File: src/rtl/pipe_ctrl_pkg.sv
// Shared types for the pipeline controller: FSM state encoding and the
// default pipeline depth.
package pipe_ctrl_pkg;

    localparam int NSTAGE_DEFAULT = 5;

    typedef enum logic [2:0] {
        ST_FILL   = 3'd0,
        ST_RUN    = 3'd1,
        ST_DRAIN  = 3'd2,
        ST_HALTED = 3'd3,
        ST_STEP   = 3'd4
    } state_e;

endpackage

File: src/rtl/pipe_valid_track.sv
// Tracks which pipeline stages beyond IF hold a real instruction and counts
// instructions leaving WB.
module pipe_valid_track (
    input  logic        clk,
    input  logic        rst,
    input  logic        ifid_we,
    input  logic        ifid_flush,
    input  logic        idex_flush,
    output logic [3:0]  valid,
    output logic [31:0] retire_cnt
);

    logic        v_id_q, v_ex_q, v_mem_q, v_wb_q;
    logic        v_id_d, v_ex_d, v_mem_d, v_wb_d;
    logic [31:0] retire_cnt_q, retire_cnt_d;

    always_comb begin
        v_id_d       = ifid_we ? !ifid_flush : v_id_q;
        v_ex_d       = v_id_q && !idex_flush;
        v_mem_d      = v_ex_q;
        v_wb_d       = v_mem_q;
        retire_cnt_d = v_wb_q ? retire_cnt_q + 32'd1 : retire_cnt_q;
    end

    always_ff @(posedge clk) begin
        if (!rst) begin
            v_id_q       <= 1'b0;
            v_ex_q       <= 1'b0;
            v_mem_q      <= 1'b0;
            v_wb_q       <= 1'b0;
            retire_cnt_q <= 32'd0;
        end else begin
            v_id_q       <= v_id_d;
            v_ex_q       <= v_ex_d;
            v_mem_q      <= v_mem_d;
            v_wb_q       <= v_wb_d;
            retire_cnt_q <= retire_cnt_d;
        end
    end

    assign valid      = {v_wb_q, v_mem_q, v_ex_q, v_id_q};
    assign retire_cnt = retire_cnt_q;

endmodule

File: src/rtl/pipe_ctrl.sv
// Run/step/halt controller for a 5-stage pipeline: fill sequencing, hazard
// stall/flush decode, breakpoint halting and drain-to-empty.
module pipe_ctrl
    import pipe_ctrl_pkg::*;
#(
    parameter int PC_W   = 32,
    parameter int NSTAGE = NSTAGE_DEFAULT
) (
    input  logic              clk,
    input  logic              rst,
    input  logic              run_req,
    input  logic              step_req,
    input  logic              halt_req,
    input  logic              bp_en,
    input  logic [PC_W-1:0]   bp_addr,
    input  logic [PC_W-1:0]   pc,
    input  logic              load_use,
    input  logic              jump_taken,
    output logic [NSTAGE-1:0] stage_en,
    output logic              pc_we,
    output logic              ifid_we,
    output logic              ifid_flush,
    output logic              idex_flush,
    output logic              halted,
    output logic [2:0]        state,
    output logic [31:0]       retire_cnt
);

    state_e            state_q, state_d;
    logic [NSTAGE-1:0] stage_en_q, stage_en_d;
    logic              pending_q, pending_d;
    logic              bp_skip_q, bp_skip_d;
    logic              halted_q, halted_d;
    logic [3:0]        valid;
    logic              bp_hit, stop_req;

    assign bp_hit   = bp_en && (pc == bp_addr) && !bp_skip_q;
    assign stop_req = halt_req || bp_hit;

    // A redirect always wins the PC; a stop only blocks sequential fetch.
    always_comb begin
        pc_we      = 1'b0;
        ifid_we    = 1'b1;
        ifid_flush = 1'b1;
        idex_flush = 1'b0;
        case (state_q)
            ST_FILL: idex_flush = 1'b1;
            ST_RUN, ST_STEP: begin
                pc_we      = 1'b1;
                ifid_flush = 1'b0;
                if (jump_taken) begin
                    ifid_flush = 1'b1;
                    idex_flush = 1'b1;
                end else if (load_use) begin
                    pc_we      = 1'b0;
                    ifid_we    = 1'b0;
                    idex_flush = 1'b1;
                end
                if (state_q == ST_RUN && stop_req) begin
                    pc_we      = jump_taken;
                    ifid_flush = 1'b1;
                end
            end
            ST_DRAIN: begin
                pc_we      = jump_taken;
                ifid_we    = jump_taken || !load_use;
                idex_flush = jump_taken || load_use;
            end
            default: ;
        endcase
    end

    always_comb begin
        state_d    = state_q;
        stage_en_d = stage_en_q;
        pending_d  = pending_q;
        bp_skip_d  = bp_skip_q;
        case (state_q)
            ST_FILL: begin
                stage_en_d = {stage_en_q[NSTAGE-2:0], 1'b1};
                pending_d  = pending_q || halt_req;
                if (stage_en_d == '1) begin
                    state_d   = pending_d ? ST_DRAIN : ST_RUN;
                    pending_d = 1'b0;
                end
            end
            ST_RUN: begin
                bp_skip_d = 1'b0;
                if (stop_req) state_d = ST_DRAIN;
            end
            ST_STEP: begin
                bp_skip_d = 1'b0;
                if (!load_use || jump_taken) state_d = ST_DRAIN;
            end
            ST_DRAIN: begin
                if (valid == 4'b0 && !jump_taken) state_d = ST_HALTED;
            end
            ST_HALTED: begin
                if (halt_req) begin
                    state_d = ST_HALTED;
                end else if (run_req) begin
                    state_d   = ST_RUN;
                    bp_skip_d = 1'b1;
                end else if (step_req) begin
                    state_d   = ST_STEP;
                    bp_skip_d = 1'b1;
                end
            end
            default: state_d = ST_FILL;
        endcase
        halted_d = (state_d == ST_HALTED);
    end

    always_ff @(posedge clk) begin
        if (!rst) begin
            state_q    <= ST_FILL;
            stage_en_q <= '0;
            pending_q  <= 1'b0;
            bp_skip_q  <= 1'b0;
            halted_q   <= 1'b0;
        end else begin
            state_q    <= state_d;
            stage_en_q <= stage_en_d;
            pending_q  <= pending_d;
            bp_skip_q  <= bp_skip_d;
            halted_q   <= halted_d;
        end
    end

    pipe_valid_track u_valid (
        .clk        (clk),
        .rst        (rst),
        .ifid_we    (ifid_we),
        .ifid_flush (ifid_flush),
        .idex_flush (idex_flush),
        .valid      (valid),
        .retire_cnt (retire_cnt)
    );

    assign stage_en = stage_en_q;
    assign halted   = halted_q;
    assign state    = state_q;

endmodule

File: config.mk
export PLATFORM = asap7
export DESIGN_NAME = pipe_ctrl
export DESIGN_NICKNAME = d
export VERILOG_FILES = /design/src/rtl/pipe_ctrl_pkg.sv /design/src/rtl/pipe_valid_track.sv /design/src/rtl/pipe_ctrl.sv
export SDC_FILE = /design/constraint.sdc
export NUM_CORES = 1
export LEC_CHECK = 0
export BUFFER_PORTS_ARGS = -buffer_cell BUFx2_ASAP7_75t_R
export CORE_AREA = 1 1 9.6 9.8
export CORNER = WC
export DETAILED_ROUTE_END_ITERATION = 10
export DIE_AREA = 0 0 10.6 10.8
export GPL_ROUTABILITY_DRIVEN = 1
export GPL_TIMING_DRIVEN = 0
export PLACE_DENSITY_LB_ADDON = 0.2
export SLEW_MARGIN = 20
export SYNTH_ARGS = -nofsm -noshare
export SYNTH_HDL_FRONTEND = slang
export SYNTH_SLANG_ARGS = --single-unit
File: constraint.sdc
# times in ps, capacitances in fF
create_clock -name clk -period 1480 [get_ports clk]
set_input_delay 296 -clock clk [delete_from_list [all_inputs] [get_ports clk]]
set_output_delay 296 -clock clk [all_outputs]
set_load 1 [all_outputs]
==> metrics.md, run 1 <==
| Metric | Value |
|---|---|
| Status | `complete, no violations` |
| P&R area growth vs syn | `27.93%` |
| Power Internal | `39.45 uW` |
| Clock sinks | `47` |
| Vias in the first global route | `3112` |
| Critical Path RT | `1184 ps` |
| Skew final | `8.597 ps` |
| HPWL reported at the end of detailed placement | `659.6 um` |
| First-pass GRT wire length | `1287 um` |
| Hold Path End | `u_valid.v_mem_q` |
| Crit path kind | `in2out` |
| Combinational share of power | `0.159` |
| P_leak | `0.6713 uW` |
| Reg2reg path depth | `8` |
| Critical Path AT | `650 ps` |
| Commonest cells after routing, fill and taps aside | `134 x BUFx2, 66 x INVx1, 47 x DFFHQNx1` |
| Final period util | `0.6389` |
| Register bit total from synthesis | `47` |
| Largest net degree at the start of global routing | `14` |
| Mapped Area | `39.10 um2` |
| Max-slew headroom | `0.7251` |
| Avg Cell Area, Syn | `0.1218 um2` |
| DR vias | `3108` |
| Fraction of layout cells with a size suffix above 1 | `0.4730` |
| DIE AREA | `114.5 um2` |
| Fin. Hold Viols | `0` |
| CTS tree | `built` |
| Most common cell after layout, fill and taps aside | `BUFx2` |
| FFs w/ async S/R, synth | `0` |
| RSZ-0062 raised after global routing | `no` |
| Syn Nets | `393` |
| Peak VDD IR | `307.3 uV` |
| Core box area | `73.72 um2` |
| Clk Latency, worst-skew pair | `83 ps` |
| DRT Pass-1 Iters | `3` |
| PortBufs | `115` |
| Nets | `515` |
| Reg2Reg Setup Slack | `836 ps` |
| Clk pin slew, worst setup/hold paths | `62 ps` |
| Cell variety after synth | `34` |
| Pwr Density | `1045 mW/mm2` |
| Die height | `10.80 um` |
| Max Cap Viol | `0` |
| Total CTS buffers | `5` |
| FP Rows | `32` |
| Startpoint Class | `input port` |
| Hold Path Origin | `u_valid.v_ex_q` |
| Antenna cells | `0` |
| Synthesized instance count | `321` |
| Max-slew violation count | `0` |
| Reg2reg start | `u_valid.retire_cnt[0]` |
| WL final | `785 um` |
| Net Sw Frac | `0.2325` |
| Initial DRC Count | `58` |
| Io pins | `117` |
| Worst setup EP type | `output port` |
| Aggregate global routing overflow | `0` |
| Die W | `10.60 um` |
| Main synth FF type | `DFFHQNx1` |
| TNS Setup | `0 ps` |
| H-tree depth | `2` |
| DR WL/cell | `1.545 um` |
| DRC viols | `0` |
| Starting density of the core | `0.5305` |
| Clk Tree Root Cell | `BUFx2` |
| Final min period | `945.6 ps` |
| Tightest Hold Check Type | `reg2reg` |
| Area post-placement | `49.35 um2` |
| Design Area, Final | `50.02 um2` |
| Vias/cell | `6.118` |
| Hold path cells | `1` |
| Seq/Total Area, Yosys | `0.3505` |
| Clock power frac | `0.271` |
| Reg power frac | `0.570` |
| Worst-path fanout max | `4` |
| Cells resized by post-CTS repair | `0` |
| Yosys warns | `1` |
| Final setup viols | `0` |
| Final Wtd Congestion | `0.5360` |
| Clk buf depth | `2` |
| F_max | `1.058 GHz` |
| Post-CTS setup repair buffer count | `0` |
| Reg2Reg Capture Point | `u_valid.retire_cnt[26]` |
| Routed Antenna Nets | `0` |
| Switching pwr | `12.16 uW` |
| CTS Hold Buffers Added | `0` |
| Worst-margin pin slew | `87.96 ps` |
| GRT Overall Usage | `0.08593` |
==> worst max-delay path: stages <==
cell and delay (ps):
BUFx2 25, XNOR2x2 43, AND4x1 44, AND5x1 63
AND4x1 54, AO22x1 59, OR3x1 37, BUFx2 27
==> synth_stat cells (3+ instances only) <==
cell type  number  area [um2]
INVx1          66       2.887
NAND2x1        23       2.012
OA21x2          3      0.3062
OA22x2          5      0.7290
OR5x2           3      0.3937
OAI21x1        14       1.633
AND2x2         12       1.050
AOI22x1         4      0.5832
NOR2x1          5      0.4374
OR5x1           5      0.5832
OA211x2         6      0.6998
AND5x1          3      0.3499
OR4x2           4      0.4666
OR4x1           6      0.6124
BUFx2          13      0.9477
OR2x4           3      0.3499
AND4x1          6      0.6124
AND3x1         31       2.712
XNOR2x2        24       3.849
DFFHQNx1       47       13.71
OR3x1          11      0.9623
AO22x1          4      0.5249
OR2x2           8      0.6998
==> per-stage QoR <==
stage / worst slack (ps) / utilization / power [uW] / hold slack [ps] / std cells
2_1_floorplan: 606.0 / - / 35.80 / 75.98 / 321
3_3_place_gp: 535.5 / 0.6695 / 39.29 / 79.30 / 500
3_5_place_dp: 534.1 / 0.6695 / 39.40 / 80.47 / 500
4_1_cts: 534.1 / 0.6786 / 52.44 / 79.73 / 508
5_1_grt: 524.3 / 0.6786 / 53.69 / 83.96 / 508
6_report: 534.4 / 0.6786 / 52.28 / 78.16 / 508
==> power groups by stage <==
| stage | sequential (uW) | clock (uW) | combinational, uW |
|---|---|---|---|
| global route | 29.9 | 15.1 | 8.70 |
| finish | 29.8 | 14.2 | 8.30 |
| floorplan | 31.1 | 0 | 4.74 |
| CTS | 29.8 | 14.3 | 8.33 |
| global placement | 31.1 | 0 | 8.21 |
| detailed placement | 31.1 | 0 | 8.32 |
==> how the worst max path moves through the flow <==
stage	startpoint	to	slack [ps]
2_1_floorplan	pc[28]	ifid_flush	606
3_3_place_gp	pc[21]	ifid_flush	536
3_5_place_dp	pc[6]	ifid_flush	534
4_1_cts	pc[6]	ifid_flush	534
5_1_grt	pc[28]	ifid_flush	524
6_report	pc[28]	ifid_flush	534
==> layer usage <==
layer | GRT usage | vias to the layer above | wire length [um] | part of all wire
M2 | 0.1575 | 1552 | 263 | 0.34
M5 | 0.03398 | 0 | 43 | 0.055
M1 | - | 1308 | - | -
M6 | 0 | 0 | 0 | 0
M7 | 0 | - | 0 | 0
M4 | 0.06346 | 49 | 120 | 0.15
M3 | 0.1685 | 199 | 357 | 0.45
==> sequential cells by signal, summed over array words and instances (netlist names) <==
register,count
u_valid.v_mem_q,1
u_valid.v_ex_q,1
bp_skip_q,1
pending_q,1
u_valid.retire_cnt,32
u_valid.v_id_q,1
u_valid.v_wb_q,1
halted,1
stage_en,5
state,3
==> kinds of logic (layout without fill, tap and decap cells) <==
group | Yosys count | count (layout) | share of synthesized area
compound gates | 45 | 45 | 0.1435
xor+xnor | 25 | 25 | 0.1025
buf+inv | 82 | 205 | 0.1085
simple gates | 121 | 121 | 0.2916
flops | 47 | 47 | 0.3505
fa+ha+maj | 1 | 1 | 0.003356
==> final cells by class <==
type                       count  area, um2
buffer                        16      1.356
clock buffer                   8     0.6707
fill                         437      23.69
inverter                      66      2.887
multi-input combinational    192      21.16
sequential                    47      13.71
tap                           64      1.866
timing repair buffer         115      8.384
Note: power is estimated with default switching activity, not from simulation.
==> run 2: changes to the inputs <==
Settings changed: CORE_AREA 1 1 9.6 9.8 to 1 1 9.9 10.1, DIE_AREA 0 0 10.6 10.8 to 0 0 10.9 11.1.
Clock period 1480 ps to 921 ps, I/O delays scaled along.
==> run 2 against run 1 <==
Cell area is 0.29% higher; global-route usage decreased by 0.64 points; clock skew is 0.20 ps higher; largest power group unchanged; worst setup slack got worse by 330 ps; first-iteration DRC count up 33%; worst hold slack better by 0.96 ps; critical path depth unchanged; largest cell class unchanged; register-to-register slack worse by 560 ps; total power increased by 64%; combinational power up 57%; cell count is 0.39% higher; sequential share of layout area decreased by 0.080 points.
==> metrics.md, run 2 (synthesized netlist as in run 1, its figures left out) <==
| Metric | Value |
|---|---|
| GRT Overall Usage | `0.07954` |
| Starting density of the core | `0.4956` |
| Cells resized by post-CTS repair | `0` |
| P&R area growth vs syn | `28.30%` |
| CTS Hold Buffers Added | `0` |
| Critical Path AT | `537 ps` |
| Final hold slack | `79.13 ps` |
| Nets | `515` |
| Final min period | `721.2 ps` |
| Max Cap Viol | `0` |
| Routed Antenna Nets | `0` |
| Status | `complete, no violations` |
| Clock sinks | `47` |
| RSZ-0062 raised after global routing | `no` |
| Max-slew headroom | `0.7209` |
| Io pins | `117` |
| Commonest cells after routing, fill and taps aside | `133 x BUFx2, 66 x INVx1, 47 x DFFHQNx1` |
| Final period util | `0.7830` |
| Final setup viols | `0` |
| Most common cell after layout, fill and taps aside | `BUFx2` |
| WL final | `780 um` |
| Clk Latency, worst-skew pair | `84 ps` |
| Startpoint Class | `input port` |
| Fraction of layout cells with a size suffix above 1 | `0.4730` |
| Die W | `10.90 um` |
| Peak VDD IR | `508.8 uV` |
| Largest net degree at the start of global routing | `15` |
| Vias in the first global route | `3157` |
| DRC viols | `0` |
| Clk pin slew, worst setup/hold paths | `62 ps` |
| First-pass GRT wire length | `1284 um` |
| Worst-margin pin slew | `89.33 ps` |
| DR WL/cell | `1.529 um` |
| Total CTS buffers | `5` |
| DIE AREA | `121.0 um2` |
| F_max | `1.387 GHz` |
| Cell Count, Final, Fillers Out | `510` |
| FP Rows | `33` |
| Aggregate global routing overflow | `0` |
| H-tree depth | `2` |
| Post-CTS setup repair buffer count | `0` |
| P_leak | `0.6738 uW` |
| PortBufs | `115` |
| Max reg flops | `32` |
| Placed Cells | `502` |
| DRT Pass-1 Iters | `3` |
| Die height | `11.10 um` |
| Antenna cells | `0` |
| Tightest Hold Check Type | `reg2reg` |
| HPWL reported at the end of detailed placement | `658 um` |
| Critical Path RT | `737 ps` |
| DR vias | `3049` |
| Final Wtd Congestion | `0.5369` |
| Fin. Hold Viols | `0` |
| Core box area | `78.91 um2` |
| Initial DRC Count | `77` |
| Pwr Density | `1709 mW/mm2` |
| Max-slew violation count | `0` |
| Vias/cell | `5.978` |
| Worst setup EP type | `output port` |
| CTS tree | `built` |
| Crit path kind | `in2out` |
| Clk buf depth | `2` |
| Skew final | `8.798 ps` |
| Clk Tree Root Cell | `BUFx2` |
| Worst-path fanout max | `4` |
| TNS Setup | `0 ps` |
-- run 2: cell type report --
type / instances / area [um2]
fill: 478 / 28.74
buffer: 16 / 1.356
clock inverter: 1 / 0.07290
timing repair buffer: 115 / 8.384
sequential: 47 / 13.71
multi-input combinational: 192 / 21.16
tap: 66 / 1.925
inverter: 66 / 2.887
clock buffer: 7 / 0.6853
-- run 2: critical path: stages --
cell,delay (ps)
BUFx2,25
XNOR2x2,43
AND4x1,45
AND5x1,64
AND4x1,51
AO22x1,59
OR3x1,37
BUFx2,28
-- run 2: power by group --
group	leakage (uW)	switching [uW]	total, uW	internal, uW
Sequential	0.119	0.283	47.9	47.5
Combinational	0.542	4.74	13.0	7.72
Clock	0.0119	15.0	24.9	9.88
Total	0.674	20.0	85.7	65.0
-- run 2: routing by layer --
metal / track usage / up-vias / wire (um)
M6: 0 / 0 / 0
M3: 0.1563 / 185 / 354
M1: - / 1308 / -
M5: 0.03338 / 0 / 40
M4: 0.05683 / 40 / 103
M2: 0.1443 / 1516 / 281
M7: 0 / - / 0
-- run 2: final timing paths --
kind | from | to | slack, ps | depth (start not counted)
worst min register to register | u_valid.v_ex_q | u_valid.v_mem_q | 79 | 1
worst min-delay path | u_valid.v_ex_q | u_valid.v_mem_q | 79 | 1
worst max register to register | u_valid.retire_cnt[0] | u_valid.retire_cnt[26] | 280 | 8
worst max-delay path | pc[21] | ifid_flush | 200 | 8
-- run 2: stage by stage --
| stage | cell area (um2) | worst slack, ps | util | power, uW |
|---|---|---|---|---|
| floorplan | 39.10 | 270.6 | - | 57.23 |
| finish | 50.17 | 199.8 | 0.6358 | 85.74 |
| detailed placement | 49.41 | 197.3 | 0.6262 | 62.89 |
| global route | 50.17 | 188.1 | 0.6358 | 88.39 |
| global placement | 49.41 | 198.4 | 0.6262 | 62.76 |
| CTS | 50.17 | 196.9 | 0.6358 | 86.22 |
==> run 3: changes to the inputs <==
Settings changed: CORE_AREA 1 1 9.9 10.1 to 1 1 10.4 10.6, DIE_AREA 0 0 10.9 11.1 to 0 0 11.4 11.6.
Clock period 921 ps to 632 ps, I/O delays scaled along.
==> run 3 against run 2 <==
Global-route usage decreased by 0.80 points; critical path depth unchanged; combinational power increased by 43%; cell count is 2.5% higher; sequential cell count stayed put; total power rose by 45%; largest power group unchanged; worst setup slack worse by 180 ps; sequential share of layout area is 0.41 points lower; worst hold slack worse by 1.1 ps; sequential power increased by 46%; non-clock buffer count up 9; count of clock-buffer cells in the layout is the same; highest routed layer unchanged.
==> metrics.md, run 3 (synthesized netlist as in run 1, its figures left out) <==
| Metric | Value |
|---|---|
| First-pass GRT wire length | `1280 um` |
| Pwr Density | `2447 mW/mm2` |
| RSZ-0062 raised after global routing | `no` |
| Commonest cells after routing, fill and taps aside | `142 x BUFx2, 66 x INVx1, 47 x DFFHQNx1` |
| Io pins | `117` |
| Clock sinks | `47` |
| P_leak | `0.6877 uW` |
| DIE AREA | `132.2 um2` |
| Final Wtd Congestion | `0.5407` |
| DRT Pass-1 Iters | `2` |
| Status | `complete, no violations` |
| DR vias | `3091` |
| M3 routed WL | `341 um` |
| TNS Setup | `0 ps` |
| Core box area | `88.28 um2` |
| FP Rows | `35` |
| Clk Tree Root Cell | `BUFx2` |
| DRC viols | `0` |
| Hold Path Origin | `u_valid.v_ex_q` |
| Die W | `11.40 um` |
| Power Internal | `94.79 uW` |
| Peak VDD IR | `803.5 uV` |
| Clock power frac | `0.291` |
| Worst setup EP type | `flop` |
| M2 WL | `287 um` |
| Max-slew headroom | `0.7280` |
| Max-slew violation count | `0` |
| Critical Path AT | `681 ps` |
| PortBufs | `115` |
| Largest net degree at the start of global routing | `15` |
| Final period util | `0.9688` |
| Starting density of the core | `0.4429` |
| Max Cap Viol | `0` |
| Seq. cell area | `13.71 um2` |
| Final min period | `612.3 ps` |
| CTS tree | `built` |
| Vias/cell | `5.910` |
| WL final | `777 um` |
| Aggregate global routing overflow | `0` |
| Net Sw Frac | `0.2340` |
| Worst-margin pin slew | `87.03 ps` |
| Routed Antenna Nets | `0` |
| Vias in the first global route | `3075` |
| Total CTS buffers | `5` |
| Reg2Reg Setup Slack | `20 ps` |
| Crit path kind | `reg2reg` |
| HPWL reported at the end of detailed placement | `654 um` |
| Total power | `124.6 uW` |
| M4 wire length | `116 um` |
| Clk pin slew, worst setup/hold paths | `67 ps` |
| Max reg flops | `32` |
| Nets | `524` |
| F_max | `1.633 GHz` |
| Reg2reg path depth | `8` |
| Hold Path End | `u_valid.v_mem_q` |
| Reg power frac | `0.559` |
| Skew final | `11.36 ps` |
| Hold path cells | `1` |
| Reg2Reg Capture Point | `u_valid.retire_cnt[26]` |
| Most common cell after layout, fill and taps aside | `BUFx2` |
| Clk Latency, worst-skew pair | `85 ps` |
| Area of the multi-input gates | `21.16 um2` |
| Die height | `11.60 um` |
| Startpoint Class | `flop` |
| Final setup viols | `0` |
| Switching pwr | `29.17 uW` |
| H-tree depth | `2` |
| Reg2reg start | `u_valid.retire_cnt[3]` |
| Worst-path fanout max | `10` |
| DR WL/cell | `1.486 um` |
| Combinational share of power | `0.149` |
| P&R area growth vs syn | `30.27%` |
| Final core occ | `0.5770` |
| Critical Path RT | `700 ps` |
| Fill count | `519` |
| Fraction of layout cells with a size suffix above 1 | `0.4834` |
| Initial DRC Count | `83` |
| Tightest Hold Check Type | `reg2reg` |
| Fin. Hold Viols | `0` |
| Antenna cells | `0` |
| GRT Overall Usage | `0.07157` |
| Clk buf depth | `2` |
[run 3: cell types whose count changed in the layout (fill, tap and decap cells not counted)]
cell	before	now
BUFx2	133	142
[run 3: repair_timing]
| action | in CTS | in global routing |
|---|---|---|
| endpoints found under the setup margin | 1 | 1 |
| gates resized for setup | 0 | 0 |
| pin swaps | 0 | 3 |
| hold buffers | 0 | 0 |
| setup buffers | 5 | 4 |
[run 3: worst max path at each step]
stage / endpoint / startpoint / slack [ps]
2_1_floorplan: u_valid.retire_cnt[26] / u_valid.retire_cnt[0] / 22
3_3_place_gp: u_valid.retire_cnt[26] / u_valid.retire_cnt[0] / 1
3_5_place_dp: u_valid.retire_cnt[26] / u_valid.retire_cnt[0] / 5
4_1_cts: u_valid.retire_cnt[26] / u_valid.retire_cnt[2] / 11
5_1_grt: u_valid.retire_cnt[26] / u_valid.retire_cnt[3] / 6
6_report: u_valid.retire_cnt[26] / u_valid.retire_cnt[3] / 20
[run 3: through the flow]
stage / hold slack [ps] / worst slack, ps / cells / instance area (um2)
2_1_floorplan: 75.98 / 22.32 / 321 / 39.10
3_3_place_gp: 80.40 / 1.367 / 506 / 49.53
3_5_place_dp: 79.95 / 4.717 / 506 / 49.53
4_1_cts: 79.52 / 10.82 / 519 / 50.65
5_1_grt: 83.49 / 6.398 / 523 / 50.94
6_report: 78.02 / 19.71 / 523 / 50.94
[run 3: area by class of cell]
type / count / share of cell area
buffer: 16 / 0.02662
clock buffer: 7 / 0.01345
clock inverter: 1 / 0.001431
inverter: 66 / 0.05667
multi-input combinational: 192 / 0.4153
sequential: 47 / 0.2690
tap: 70 / 0.04007
timing repair buffer: 124 / 0.1774
[run 3: power groups by stage]
stage	Sequential (uW)	Combinational (uW)	Clock [uW]
CTS	69.7	18.8	37.1
global placement	72.6	18.6	0
global route	69.8	19.6	39.2
finish	69.7	18.6	36.3
detailed placement	72.6	18.7	0
floorplan	72.6	10.6	0
[run 3: critical path: stages, from the launching register on]
cell and delay, ps:
DFFHQNx1 94, OR5x2 97, OR5x2 104, OR5x1 82
BUFx6f 38, OR5x1 89, NAND2x1 22, OA211x2 45
BUFx6f 24
[run 3: per-layer routing]
metal | share of wire | GRT usage
M7 | 0 | 0
M6 | 0 | 0
M5 | 0.041 | 0.02555
M4 | 0.15 | 0.05557
M3 | 0.44 | 0.1353
M2 | 0.37 | 0.1365
